File: src/rtl/ddr_reader_if.sv
// Stream bundle for ddr_reader: read-request channel, read-data return channel,
// and the forwarded data stream toward the DSP consumer.
interface ddr_reader_if #(
  parameter int ADDR_WIDTH = 32,
  parameter int DATA_WIDTH = 64
);
  logic [ADDR_WIDTH-1:0] m_axis_tdata;
  logic                  m_axis_tvalid;
  logic                  m_axis_tready;
  logic [DATA_WIDTH-1:0] s_axis_tdata;
  logic                  s_axis_tvalid;
  logic                  s_axis_tready;
  logic [DATA_WIDTH-1:0] rd_data;
  logic                  rd_valid;
  logic                  rd_last;
  logic                  rd_ready;

  modport master (
    output m_axis_tdata, m_axis_tvalid,
    input  m_axis_tready,
    input  s_axis_tdata, s_axis_tvalid,
    output s_axis_tready,
    output rd_data, rd_valid, rd_last,
    input  rd_ready
  );

  modport slave (
    input  m_axis_tdata, m_axis_tvalid,
    output m_axis_tready,
    output s_axis_tdata, s_axis_tvalid,
    input  s_axis_tready,
    input  rd_data, rd_valid, rd_last,
    output rd_ready
  );
endinterface

File: src/rtl/ddr_reader.sv
// Walks a channel-interleaved tensor in DDR (xy inner, channel group outer), issues
// read addresses under a credit limit and forwards returned beats with a last marker.
module ddr_reader #(
  parameter int B_PIXEL         = 16,
  parameter int N_DSP_GROUP     = 4,
  parameter int DATA_WIDTH      = 64,
  parameter int ADDR_WIDTH      = 32,
  parameter int MAX_OUTSTANDING = 16
) (
  input  logic         clk,
  input  logic         rstn,
  input  logic         start,
  input  logic [31:0]  base_addr,
  input  logic [31:0]  shape,
  output logic         busy,
  output logic         done,
  ddr_reader_if.master bus
);
  localparam int BPB = B_PIXEL / 8;
  localparam int OW  = $clog2(MAX_OUTSTANDING) + 1;
  localparam logic [OW-1:0]         MAX_OUT    = OW'(MAX_OUTSTANDING);
  localparam logic [ADDR_WIDTH-1:0] GRP_STRIDE = ADDR_WIDTH'(N_DSP_GROUP * BPB);

  localparam logic [1:0] S_IDLE  = 2'd0;
  localparam logic [1:0] S_RUN   = 2'd1;
  localparam logic [1:0] S_DRAIN = 2'd2;
  localparam logic [1:0] S_FIN   = 2'd3;

  logic [1:0]            state;
  logic [31:0]           total;
  logic [19:0]           wh;
  logic [ADDR_WIDTH-1:0] xy_stride;
  logic [19:0]           xy_cnt;
  logic [ADDR_WIDTH-1:0] cur_addr;
  logic [ADDR_WIDTH-1:0] grp_base;
  logic [31:0]           load_cnt;
  logic [31:0]           ret_cnt;
  logic [OW-1:0]         outstanding;

  // shape decode and request count, evaluated on the start cycle
  logic [9:0]  w_in, h_in;
  logic [11:0] c_in;
  logic [19:0] wh_in;
  logic [11:0] ngrp_in;
  logic [31:0] total_in;
  logic        shape_zero;

  assign w_in       = shape[9:0];
  assign h_in       = shape[19:10];
  assign c_in       = shape[31:20];
  assign wh_in      = 20'(w_in) * 20'(h_in);
  assign ngrp_in    = 12'((13'(c_in) + 13'(N_DSP_GROUP - 1)) / 13'(N_DSP_GROUP));
  assign total_in   = 32'(wh_in) * 32'(ngrp_in);
  assign shape_zero = (w_in == '0) || (h_in == '0) || (c_in == '0);

  logic          active, req_hs, resp_hs, more_req, can_load, last_req, drain_ok;
  logic [OW-1:0] out_next;

  assign active           = (state == S_RUN) || (state == S_DRAIN);
  assign req_hs           = bus.m_axis_tvalid && bus.m_axis_tready;
  assign bus.s_axis_tready = rstn && (!bus.rd_valid || bus.rd_ready);
  // beats arriving with no request in flight (or outside a walk) are accepted and dropped
  assign resp_hs  = bus.s_axis_tvalid && bus.s_axis_tready && active && (outstanding != '0);
  assign out_next = outstanding + OW'(req_hs) - OW'(resp_hs);
  assign more_req = (load_cnt != total);
  assign can_load = (state == S_RUN) && more_req &&
                    (!bus.m_axis_tvalid || bus.m_axis_tready) && (out_next < MAX_OUT);
  assign last_req = req_hs && !more_req;
  // exit as the final beat leaves the output register, so done follows that handshake directly
  assign drain_ok = (ret_cnt == total) && (!bus.rd_valid || bus.rd_ready);

  always_ff @(posedge clk) begin
    if (!rstn) begin
      state     <= S_IDLE;
      busy      <= 1'b0;
      done      <= 1'b0;
      total     <= '0;
      wh        <= '0;
      xy_stride <= '0;
    end else begin
      done <= 1'b0;
      case (state)
        S_IDLE: if (start) begin
          busy      <= 1'b1;
          total     <= total_in;
          wh        <= wh_in;
          xy_stride <= ADDR_WIDTH'(c_in) * ADDR_WIDTH'(BPB);
          state     <= shape_zero ? S_FIN : S_RUN;
        end
        S_RUN:   if (last_req) state <= S_DRAIN;
        S_DRAIN: if (drain_ok) begin
          state <= S_IDLE;
          busy  <= 1'b0;
          done  <= 1'b1;
        end
        S_FIN: begin
          state <= S_IDLE;
          busy  <= 1'b0;
          done  <= 1'b1;
        end
        default: state <= S_IDLE;
      endcase
    end
  end

  // request register: the next address loads as soon as the slot frees and credit allows
  always_ff @(posedge clk) begin
    if (!rstn) begin
      bus.m_axis_tvalid <= 1'b0;
      bus.m_axis_tdata  <= '0;
      cur_addr          <= '0;
      grp_base          <= '0;
      xy_cnt            <= '0;
      load_cnt          <= '0;
    end else if (state == S_IDLE) begin
      bus.m_axis_tvalid <= 1'b0;
      if (start) begin
        cur_addr <= ADDR_WIDTH'(base_addr);
        grp_base <= ADDR_WIDTH'(base_addr);
        xy_cnt   <= '0;
        load_cnt <= '0;
      end
    end else if (can_load) begin
      bus.m_axis_tvalid <= 1'b1;
      bus.m_axis_tdata  <= cur_addr;
      load_cnt          <= load_cnt + 32'd1;
      if (xy_cnt == wh - 20'd1) begin
        xy_cnt   <= '0;
        grp_base <= grp_base + GRP_STRIDE;
        cur_addr <= grp_base + GRP_STRIDE;
      end else begin
        xy_cnt   <= xy_cnt + 20'd1;
        cur_addr <= cur_addr + xy_stride;
      end
    end else if (req_hs) begin
      bus.m_axis_tvalid <= 1'b0;
    end
  end

  always_ff @(posedge clk) begin
    if (!rstn) begin
      outstanding <= '0;
      ret_cnt     <= '0;
    end else if (state == S_IDLE) begin
      outstanding <= '0;
      ret_cnt     <= '0;
    end else begin
      outstanding <= out_next;
      if (resp_hs) ret_cnt <= ret_cnt + 32'd1;
    end
  end

  always_ff @(posedge clk) begin
    if (!rstn) begin
      bus.rd_data  <= '0;
      bus.rd_valid <= 1'b0;
      bus.rd_last  <= 1'b0;
    end else if (resp_hs) begin
      bus.rd_data  <= bus.s_axis_tdata;
      bus.rd_valid <= 1'b1;
      bus.rd_last  <= (ret_cnt == total - 32'd1);
    end else if (bus.rd_ready) begin
      bus.rd_valid <= 1'b0;
      bus.rd_last  <= 1'b0;
    end
  end
endmodule
File: src/flat_wrapper.sv
// flat-port wrapper written by rule: the top's interface ports become plain ports
module ddr_reader_flat 
#(
  parameter int B_PIXEL         = 16,
  parameter int N_DSP_GROUP     = 4,
  parameter int DATA_WIDTH      = 64,
  parameter int ADDR_WIDTH      = 32,
  parameter int MAX_OUTSTANDING = 16
)
  (clk, rstn, start, base_addr, shape, busy, done, bus_m_axis_tdata, bus_m_axis_tvalid, bus_m_axis_tready, bus_s_axis_tdata, bus_s_axis_tvalid, bus_s_axis_tready, bus_rd_data, bus_rd_valid, bus_rd_last, bus_rd_ready);
  ddr_reader_if #(.ADDR_WIDTH(ADDR_WIDTH), .DATA_WIDTH(DATA_WIDTH)) bus_i ();
  input  logic clk;
  input  logic rstn;
  input  logic start;
  input  logic [31:0] base_addr;
  input  logic [31:0] shape;
  output logic busy;
  output logic done;
  output wire logic [$bits(bus_i.m_axis_tdata)-1:0] bus_m_axis_tdata;
  output wire logic [$bits(bus_i.m_axis_tvalid)-1:0] bus_m_axis_tvalid;
  input wire logic [$bits(bus_i.m_axis_tready)-1:0] bus_m_axis_tready;
  input wire logic [$bits(bus_i.s_axis_tdata)-1:0] bus_s_axis_tdata;
  input wire logic [$bits(bus_i.s_axis_tvalid)-1:0] bus_s_axis_tvalid;
  output wire logic [$bits(bus_i.s_axis_tready)-1:0] bus_s_axis_tready;
  output wire logic [$bits(bus_i.rd_data)-1:0] bus_rd_data;
  output wire logic [$bits(bus_i.rd_valid)-1:0] bus_rd_valid;
  output wire logic [$bits(bus_i.rd_last)-1:0] bus_rd_last;
  input wire logic [$bits(bus_i.rd_ready)-1:0] bus_rd_ready;
  assign bus_m_axis_tdata = bus_i.m_axis_tdata;
  assign bus_m_axis_tvalid = bus_i.m_axis_tvalid;
  assign bus_i.m_axis_tready = bus_m_axis_tready;
  assign bus_i.s_axis_tdata = bus_s_axis_tdata;
  assign bus_i.s_axis_tvalid = bus_s_axis_tvalid;
  assign bus_s_axis_tready = bus_i.s_axis_tready;
  assign bus_rd_data = bus_i.rd_data;
  assign bus_rd_valid = bus_i.rd_valid;
  assign bus_rd_last = bus_i.rd_last;
  assign bus_i.rd_ready = bus_rd_ready;
  ddr_reader #(.B_PIXEL(B_PIXEL), .N_DSP_GROUP(N_DSP_GROUP), .DATA_WIDTH(DATA_WIDTH), .ADDR_WIDTH(ADDR_WIDTH), .MAX_OUTSTANDING(MAX_OUTSTANDING)) u_core (.clk(clk), .rstn(rstn), .start(start), .base_addr(base_addr), .shape(shape), .busy(busy), .done(done), .bus(bus_i));
endmodule
File: config.mk
export PLATFORM = ihp-sg13g2
export DESIGN_NAME = ddr_reader_flat
export DESIGN_NICKNAME = d
export VERILOG_FILES = /design/src/rtl/ddr_reader_if.sv /design/src/rtl/ddr_reader.sv /design/src/flat_wrapper.sv
export SDC_FILE = /design/constraint.sdc
export NUM_CORES = 2
export LEC_CHECK = 0
export ABC_AREA = 1
export BUFFER_PORTS_ARGS = -buffer_cell sg13g2_buf_2
export CAP_MARGIN = 0
export CORE_UTILIZATION = 42
export DETAILED_ROUTE_END_ITERATION = 16
export GPL_ROUTABILITY_DRIVEN = 1
export PLACE_DENSITY = 0.67
export SETUP_SLACK_MARGIN = 0.4
export SYNTH_ARGS = -nofsm -noshare
export SYNTH_HDL_FRONTEND = slang
export SYNTH_SLANG_ARGS = --single-unit
File: constraint.sdc
create_clock -name clk -period 5.2 [get_ports clk]
set_input_delay 0 -clock clk [delete_from_list [all_inputs] [get_ports clk]]
set_output_delay 0 -clock clk [all_outputs]
set_load 0.05 [all_outputs]
File: ihp-sg13g2_excerpts/config.mk
# Some lines of ihp-sg13g2/config.mk
# A value set with ?= is a default, which the design's own settings replace.
export DONT_USE_CELLS += \
sg13g2_lgcp_1 \
sg13g2_sighold \
sg13g2_slgcp_1 \
sg13g2_dfrbp_2
export IO_PLACER_V ?= Metal2
export IO_PLACER_H ?= Metal3
export MIN_ROUTING_LAYER    ?= Metal2
export MAX_ROUTING_LAYER    ?= Metal5
File: ihp-sg13g2_excerpts/tech.lef
# Some lines of ihp-sg13g2/lef/sg13g2_tech.lef
LAYER Metal1
  TYPE ROUTING ;
  DIRECTION HORIZONTAL ;
  PITCH 0.42 ;
  WIDTH 0.16 ;
END Metal1
LAYER Metal2
  TYPE ROUTING ;
  DIRECTION VERTICAL ;
  PITCH 0.48 ;
  WIDTH 0.20 ;
END Metal2
LAYER Metal3
  TYPE ROUTING ;
  DIRECTION HORIZONTAL ;
  PITCH 0.42 ;
  WIDTH 0.20 ;
END Metal3
LAYER Metal4
  TYPE ROUTING ;
  DIRECTION VERTICAL ;
  PITCH 0.48 ;
  WIDTH 0.20 ;
END Metal4
LAYER Metal5
  TYPE ROUTING ;
  DIRECTION HORIZONTAL ;
  PITCH 0.42 ;
  WIDTH 0.20 ;
END Metal5
# Some lines of ihp-sg13g2/lef/sg13g2_stdcell.lef
SITE CoreSite
  CLASS CORE ;
  SIZE 0.48 BY 3.78 ;
END CoreSite
File: ihp-sg13g2_excerpts/setRC.tcl
# Some lines of ihp-sg13g2/setRC.tcl
# kohm/um and pF/um, for estimates until the routed wires are extracted.
set_layer_rc -layer Metal2 -resistance 2.53519E-03 -capacitance 1.69121E-04
set_layer_rc -layer Metal3 -resistance 1.54329E-03 -capacitance 1.82832E-04
set_layer_rc -layer Metal4 -resistance 6.31424E-04 -capacitance 1.66454E-04
set_layer_rc -layer Metal5 -resistance 6.84051E-04 -capacitance 8.57431E-05
set_wire_rc -signal -resistance 2.07259E-03 -capacitance 1.73072E-04
set_wire_rc -clock -resistance 2.48603E-03 -capacitance 1.44812E-04
File: ihp-sg13g2_excerpts/cells.lib
/* Excerpt of the cell library that the flow read, with its values unchanged. It holds, for a
   selection of cell families, the type with the most instances after synthesis. It also covers part
   of the worst setup path after layout. Some of that path's arcs have their delay table, with only
   the index points near the path's slews and loads. The other tables are samples, cut to their
   first index points. Other cells, attributes and tables are omitted. */
/* ihp-sg13g2/lib/sg13g2_stdcell_typ_1p20V_25C.lib */
library (sg13g2_stdcell_typ_1p20V_25C) {
  delay_model : table_lookup;
  capacitive_load_unit (1,pf);
  leakage_power_unit : "1pW";
  time_unit : "1ns";
  voltage_unit : "1V";
  input_threshold_pct_fall : 50;
  input_threshold_pct_rise : 50;
  nom_temperature : 25;
  nom_voltage : 1.2;
  output_threshold_pct_fall : 50;
  output_threshold_pct_rise : 50;
  slew_lower_threshold_pct_fall : 20;
  slew_lower_threshold_pct_rise : 20;
  slew_upper_threshold_pct_fall : 80;
  slew_upper_threshold_pct_rise : 80;
  operating_conditions (sg13g2_stdcell_typ_1p20V_25C) {
    process : 1;
    temperature : 25;
    voltage : 1.2;
  }
  lu_table_template (TIMING_DELAY_7x7ds1) {
    variable_1 : input_net_transition;
    variable_2 : total_output_net_capacitance;
  }
  power_lut_template (passive_POWER_7x1ds1) {
    variable_1 : input_transition_time;
  }
  cell (sg13g2_a21oi_1) {
    area : 9.072;
    cell_leakage_power : 114.477;
    pin (Y) {
      direction : "output";
      function : "!((A1*A2)+B1)";
    }
    pin (A1) {
      direction : "input";
      capacitance : 0.00301392;
    }
    pin (A2) {
      direction : "input";
      capacitance : 0.00304949;
    }
    pin (B1) {
      direction : "input";
      capacitance : 0.00287829;
    }
  }
  cell (sg13g2_and2_1) {
    area : 9.072;
    pin (X) {
      direction : "output";
      function : "(A*B)";
      timing () {
        related_pin : "A";
        timing_sense : positive_unate;
        timing_type : combinational;
        cell_fall (TIMING_DELAY_7x7ds1) {
          index_1 ("0.0186, 0.0966, 0.174");
          index_2 ("0.001, 0.0234");
          values ( \
            "0.0563805, 0.112298", \
            "0.0899375, 0.147249", \
            "0.110853, 0.169767" \
          );
        }
      }
    }
    pin (A) {
      direction : "input";
      capacitance : 0.00254256;
    }
    pin (B) {
      direction : "input";
      capacitance : 0.00253612;
    }
  }
  cell (sg13g2_dfrbpq_1) {
    area : 48.9888;
    cell_leakage_power : 510.516;
    pin (Q) {
      direction : "output";
      function : "IQ";
    }
    pin (CLK) {
      direction : "input";
      capacitance : 0.00276968;
      internal_power () {
        rise_power (passive_POWER_7x1ds1) {
          index_1 ("0.0186, 0.0966");
          values ( \
            "0.0110468, 0.0106605" \
          );
        }
      }
    }
    pin (D) {
      direction : "input";
      capacitance : 0.00141962;
    }
    pin (RESET_B) {
      direction : "input";
      capacitance : 0.00508666;
    }
    ff (IQ,IQN) {
      clear : "RESET_B'";
      clocked_on : "CLK";
      next_state : "D";
    }
  }
  cell (sg13g2_inv_1) {
    area : 5.4432;
    cell_leakage_power : 63.0032;
    pin (Y) {
      direction : "output";
      function : "!(A)";
    }
    pin (A) {
      direction : "input";
      capacitance : 0.00286745;
    }
  }
  cell (sg13g2_inv_2) {
    area : 7.2576;
    pin (Y) {
      direction : "output";
      function : "!(A)";
      timing () {
        related_pin : "A";
        timing_sense : negative_unate;
        timing_type : combinational;
        cell_fall (TIMING_DELAY_7x7ds1) {
          index_1 ("0.0186, 0.0966, 0.174");
          index_2 ("0.001, 0.0468");
          values ( \
            "0.0173028, 0.0716669", \
            "0.0342181, 0.117249", \
            "0.0429622, 0.15119" \
          );
        }
      }
    }
    pin (A) {
      direction : "input";
      capacitance : 0.00567488;
    }
  }
  cell (sg13g2_nand2_1) {
    area : 7.2576;
    cell_leakage_power : 81.2456;
    pin (Y) {
      direction : "output";
      function : "!(A*B)";
    }
    pin (A) {
      direction : "input";
      capacitance : 0.00288593;
    }
    pin (B) {
      direction : "input";
      capacitance : 0.00297812;
    }
  }
  cell (sg13g2_nand3_1) {
    area : 9.072;
    pin (Y) {
      direction : "output";
      function : "!(A*B*C)";
      timing () {
        related_pin : "C";
        timing_sense : negative_unate;
        timing_type : combinational;
        cell_fall (TIMING_DELAY_7x7ds1) {
          index_1 ("0.0186, 0.0966, 0.174");
          index_2 ("0.001, 0.0234, 0.039");
          values ( \
            "0.0571511, 0.192513, 0.285443", \
            "0.0828929, 0.223763, 0.317191", \
            "0.099889, 0.250183, 0.344842" \
          );
        }
      }
    }
    pin (A) {
      direction : "input";
      capacitance : 0.00287977;
    }
    pin (B) {
      direction : "input";
      capacitance : 0.00300949;
    }
    pin (C) {
      direction : "input";
      capacitance : 0.00297917;
    }
  }
  cell (sg13g2_nor2_1) {
    area : 7.2576;
    cell_leakage_power : 82.9235;
    pin (Y) {
      direction : "output";
      function : "!(A+B)";
    }
    pin (A) {
      direction : "input";
      capacitance : 0.00304068;
    }
    pin (B) {
      direction : "input";
      capacitance : 0.00291906;
    }
  }
  cell (sg13g2_nor2b_2) {
    area : 12.7008;
    pin (Y) {
      direction : "output";
      function : "!(A+!B_N)";
      timing () {
        related_pin : "B_N";
        timing_sense : positive_unate;
        timing_type : combinational;
        cell_rise (TIMING_DELAY_7x7ds1) {
          index_1 ("0.0186, 0.0966");
          index_2 ("0.001, 0.0468, 0.078");
          values ( \
            "0.0785573, 0.213982, 0.30378", \
            "0.116584, 0.252127, 0.34221" \
          );
        }
      }
    }
    pin (A) {
      direction : "input";
      capacitance : 0.00567165;
    }
    pin (B_N) {
      direction : "input";
      capacitance : 0.00268047;
    }
  }
}
-- The excerpt's cells in the synthesized netlist
- cells by type (cell type ; number ; total area (sq um)):
    nand2_1 ; 699 ; 5073.1
    inv_1 ; 647 ; 3521.8
    nor2_1 ; 464 ; 3367.5
    nand3_1 ; 385 ; 3492.7
    a21oi_1 ; 352 ; 3193.3
    dfrbpq_1 ; 318 ; 15578.4
    and2_1 ; 60 ; 544.3
    inv_2 ; 33 ; 239.5
    nor2b_2 ; 4 ; 50.8
    other types (28) ; 1726 ; 20247.2
    all cells ; 4688 ; 55308.6

-- Worst setup path after layout, arc by arc
With extracted wires. A load is pins plus wire; the timer also models wire resistance, so a delay can differ from the table's value at that load.
- kind: input -> register
- arrival at the input port: 0.0000 ns
- arcs (cell type ; timing arc ; transitions ; wire delay to the input (ns) ; input transition (ns) ; load capacitance (pF) ; arc delay (ns)):
    buf_8 ; A to X ; fall to fall ; 0.0003 ; 0.0006 ; 0.0536 ; 0.0722
    nand2_2 ; A to Y ; fall to rise ; 0.0013 ; 0.0340 ; 0.0179 ; 0.0503
    inv_2 ; A to Y ; rise to fall ; 0.0002 ; 0.0489 ; 0.0136 ; 0.0419
    nand2_2 ; B to Y ; fall to rise ; 0.0001 ; 0.0311 ; 0.0116 ; 0.0443
    nand3_1 ; C to Y ; rise to fall ; 0.0001 ; 0.0376 ; 0.0176 ; 0.1644
    and2_1 ; A to X ; fall to fall ; 0.0000 ; 0.1637 ; 0.0078 ; 0.1259
    nand2b_2 ; A_N to Y ; fall to fall ; 0.0001 ; 0.0377 ; 0.0191 ; 0.1345
    nand3_1 ; B to Y ; fall to rise ; 0.0004 ; 0.0703 ; 0.0083 ; 0.0718
    buf_4 ; A to X ; rise to rise ; 0.0001 ; 0.0629 ; 0.0233 ; 0.1127
    nand3_1 ; B to Y ; rise to fall ; 0.0005 ; 0.0405 ; 0.0150 ; 0.1465
    nand3_1 ; A to Y ; fall to rise ; 0.0001 ; 0.1477 ; 0.0090 ; 0.0919
    buf_1 ; A to X ; rise to rise ; 0.0001 ; 0.0712 ; 0.0050 ; 0.0838
    (+36 left out) ; -- ; -- ; -- ; -- ; -- ; --
    nand2_2 ; A to Y ; rise to fall ; 0.0002 ; 0.0452 ; 0.0122 ; 0.0611
    nand2_2 ; B to Y ; fall to rise ; 0.0002 ; 0.0506 ; 0.0155 ; 0.0577
    nand4_1 ; A to Y ; rise to fall ; 0.0004 ; 0.0483 ; 0.0061 ; 0.1084
    nand2_2 ; A to Y ; fall to rise ; 0.0000 ; 0.1068 ; 0.0116 ; 0.0618
    nand2_2 ; A to Y ; rise to fall ; 0.0002 ; 0.0481 ; 0.0069 ; 0.0497
    nand2_2 ; A to Y ; fall to rise ; 0.0001 ; 0.0377 ; 0.0122 ; 0.0426
    nand2_2 ; A to Y ; rise to fall ; 0.0001 ; 0.0394 ; 0.0127 ; 0.0605
    nand2_2 ; A to Y ; fall to rise ; 0.0002 ; 0.0592 ; 0.0071 ; 0.0405
    nand2_1 ; A to Y ; rise to fall ; 0.0000 ; 0.0316 ; 0.0065 ; 0.0576
    nand2_2 ; A to Y ; fall to rise ; 0.0001 ; 0.0504 ; 0.0044 ; 0.0336
    nor2b_2 ; B_N to Y ; rise to rise ; 0.0000 ; 0.0381 ; 0.0072 ; 0.1065
    nor2b_2 ; A to Y ; rise to fall ; 0.0000 ; 0.0504 ; 0.0022 ; 0.0296
- arrival: 4.9003 ns
- required time: 5.3505 ns
- slack: 0.4502 ns

==> results.md <==
* Core area at 130,000 um2
* Fin crit share at 91.3%
* Die width at 398 um
* Root buf cell: buf_16
* Starting Density at 42.5%
* Die ar. at 158,000 um2
* Status: completed
* CP max FO at 7
* Simple logic cell fraction of the synthesized area at 33.5%
* Ys flop type: dfrbpq_1
* N_diodes at 0
* TritonRoute pass-1 iters at 5
* Count leader, synth: nand2_1
* Startpoint Class: input port
* CTS Buf Count at 49
* Mapped Cells at 4,688
* CP Capture Type: register
* Ports at 236
* Vias per inst at 5.55
* Synth warnings at 1
* Mux share of post-synthesis cell area at 0.0328%
* Remaining DRCs at 0
* FILL cells at 7,949
* Area Growth Syn to Fin at 16.2%
* Synth cell types at 37
* Tightest Pin Transition at 0.702 ns
* Register area share after synthesis at 28.2%
* Worst Path Arrival at 4.90 ns
* Dpl hpwl at 94,800 um
* Most frequent CP cell: nand2_2
* Routed wire length at 120,000 um
* Top cells by area, synth: dfrbpq_1, nand2_1, xnor2_1
* PortBufs at 235
* Number of global-route vias before repair at 29,461
* CTS clk-pin slew, worst paths at 0.03 ns
* H-tree depth at 3
* Cells on worst reg2reg path at 37
* Compound-Gate Fraction of Synth Area at 13.3%
* Final Hold Fails at 0
* Share of cells above drive strength 1 at 12.6%
* Yosys top cell by area: dfrbpq_1
* Critical path class: in2reg
* Endpoints failing setup at 0
* Tapcells at 0
* Max-fanout violation count at 0
* First-pass GRT wire length at 184,000 um
* Worst Path Required at 5.35 ns
* Critical path's largest stage delay at 0.16 ns
* Clk buf depth at 3
* Grt ovf at 0
* Syn Area/Cell at 11.8 um2
* Die height at 398 um
* Maximum clock frequency at 211 MHz
* Hold crit path type: in2reg
* Largest net degree at the start of global routing at 9
* RSZ-0062 raised after global routing: yes
* Routed Antenna Nets at 0
* CTS tree: done
* Crit-path slowest cell: nand3_1
* Fin crit period at 4.75 ns
* Slew Limit Fails at 0
* Largest family of logic cells by synthesized area: simple AND/OR/NAND/NOR gates
* WL/cell at 21.6 um
* Clk sinks at 318
* Total vias in the final route at 30,803
* Total of max-cap violations at 0
* Initial antenna violation count at 0
* Hold WS at 0.0391 ns
* Gr usage total at 9.41%
* Mapped Area at 55,300 um2
* Seq cells post-synth at 318
* Inst Count DP at 5,223
* Slew margin rel. at 72.0%
* Fin nets at 5,686
* Commonest cells post-synth: nand2_1, inv_1, nor2_1, nand3_1, a21oi_1
* Area share of the largest cell type after synthesis at 28.2%
* Clock Latency Late Sink at 0.28 ns
* Final cell count without fillers at 5,551
* Worst Skew at 0.0154 ns
* Row count at 95
* XOR/XNOR share of the synthesized area at 11.9%
* Placer congestion estimate at 0.525
* Initial DRC Count at 1,596
* Min-Delay Path Depth at 3
## registers in the layout, summed over array words and instances (netlist names), 30 cells and up
name and cells:
u_core.bus.m_axis_tdata 32, u_core.grp_base 32, u_core.total 30, u_core.load_cnt 32, u_core.cur_addr 32, u_core.bus.rd_data 64
u_core.ret_cnt 32
## metal layers
layer / up-vias / GRT usage, % / routed length, um
Metal2: 13616 / 22.2 / 60600
Metal4: 6 / 0.246 / 4640
Metal1: 16508 / - / -
Metal5: - / 0 / 72
Metal3: 673 / 15.8 / 54400
## worst max-delay path: cells and delay by family
| kind | cells | cell delay (ns) |
|---|---|---|
| buffers and inverters | 9 | 0.83 |
| AOI/OAI and AO/OA | 1 | 0.10 |
| and+or+nand+nor | 49 | 3.83 |
| xor gates and xnor gates | 1 | 0.14 |
## repair_timing
action,CTS,global route
setup buffers,5,176
endpoints found under the setup margin,4,42
endpoints found under the hold margin,102,1
pin swaps,3,149
resized for setup,3,170
hold buffers,96,1
## through the flow
| step | util (%) | TNS, ns | cell area [um2] | setup slack, ns |
|---|---|---|---|---|
| after floorplan | - | 0 | 57600 | 0.814 |
| after global placement | 44.7 | 0 | 58200 | 0.0856 |
| after detailed placement | 44.7 | -0.0157 | 58200 | -0.0157 |
| after CTS | 47.7 | 0 | 62100 | 0.422 |
| after global routing | 49.4 | 0 | 64300 | 0.0320 |
| final | 49.4 | 0 | 64300 | 0.450 |
## path summary, 6_finish.rpt
path | end | slack (ns) | startpoint
worst max-delay path | u_core.total[28] | 0.45 | shape[13]
worst min-delay path | u_core.cur_addr[13] | 0.04 | base_addr[13]
worst max register to register | u_core.cur_addr[31] | 0.93 | u_core.cur_addr[2]
worst min register to register | u_core.bus.rd_data[18] | 0.28 | u_core.bus.rd_data[18]
## final cells by class
| type | count | area (um2) | area share, % |
|---|---|---|---|
| tie cells | 318 | 2310 | 3.59 |
| clock inverters | 1 | 7.26 | 0.0113 |
| inverters | 683 | 3800 | 5.91 |
| multi-input cells | 3414 | 32900 | 51.1 |
| clock buffers | 49 | 2220 | 3.46 |
| repair buffers | 768 | 7480 | 11.6 |
| flip-flops and latches | 318 | 15600 | 24.2 |
## cells in the final DEF (no fill, tap or decap), types with 41 or more instances in the layout
| cell type | n |
|---|---|
| inv_1 | 645 |
| nand2_1 | 635 |
| nor2_1 | 445 |
| buf_1 | 386 |
| nand3_1 | 385 |
| a21oi_1 | 348 |
| dfrbpq_1 | 318 |
| tiehi | 318 |
| o21ai_1 | 276 |
| xnor2_1 | 262 |
| buf_2 | 241 |
| nand2_2 | 231 |
| xor2_1 | 193 |
| nor3_1 | 106 |
| dlygate4sd3_1 | 97 |
| nand2b_1 | 95 |
| nor2b_1 | 69 |
| and2_1 | 59 |
| buf_16 | 51 |
| nor2_2 | 50 |
| nand4_1 | 45 |
| a221oi_1 | 44 |
| a22oi_1 | 41 |
## logic make-up after synthesis
family	Yosys count
AND/OR/NAND/NOR	2203
XOR/XNOR	455
multiplexers	1
flip-flops	318
other	1
AO/OA/AOI/OAI	755
buffers and inverters	955
Power is left out: the tool's default activity adds up to more than one toggle a clock period on the data nets, which glitch-free logic cannot reach.
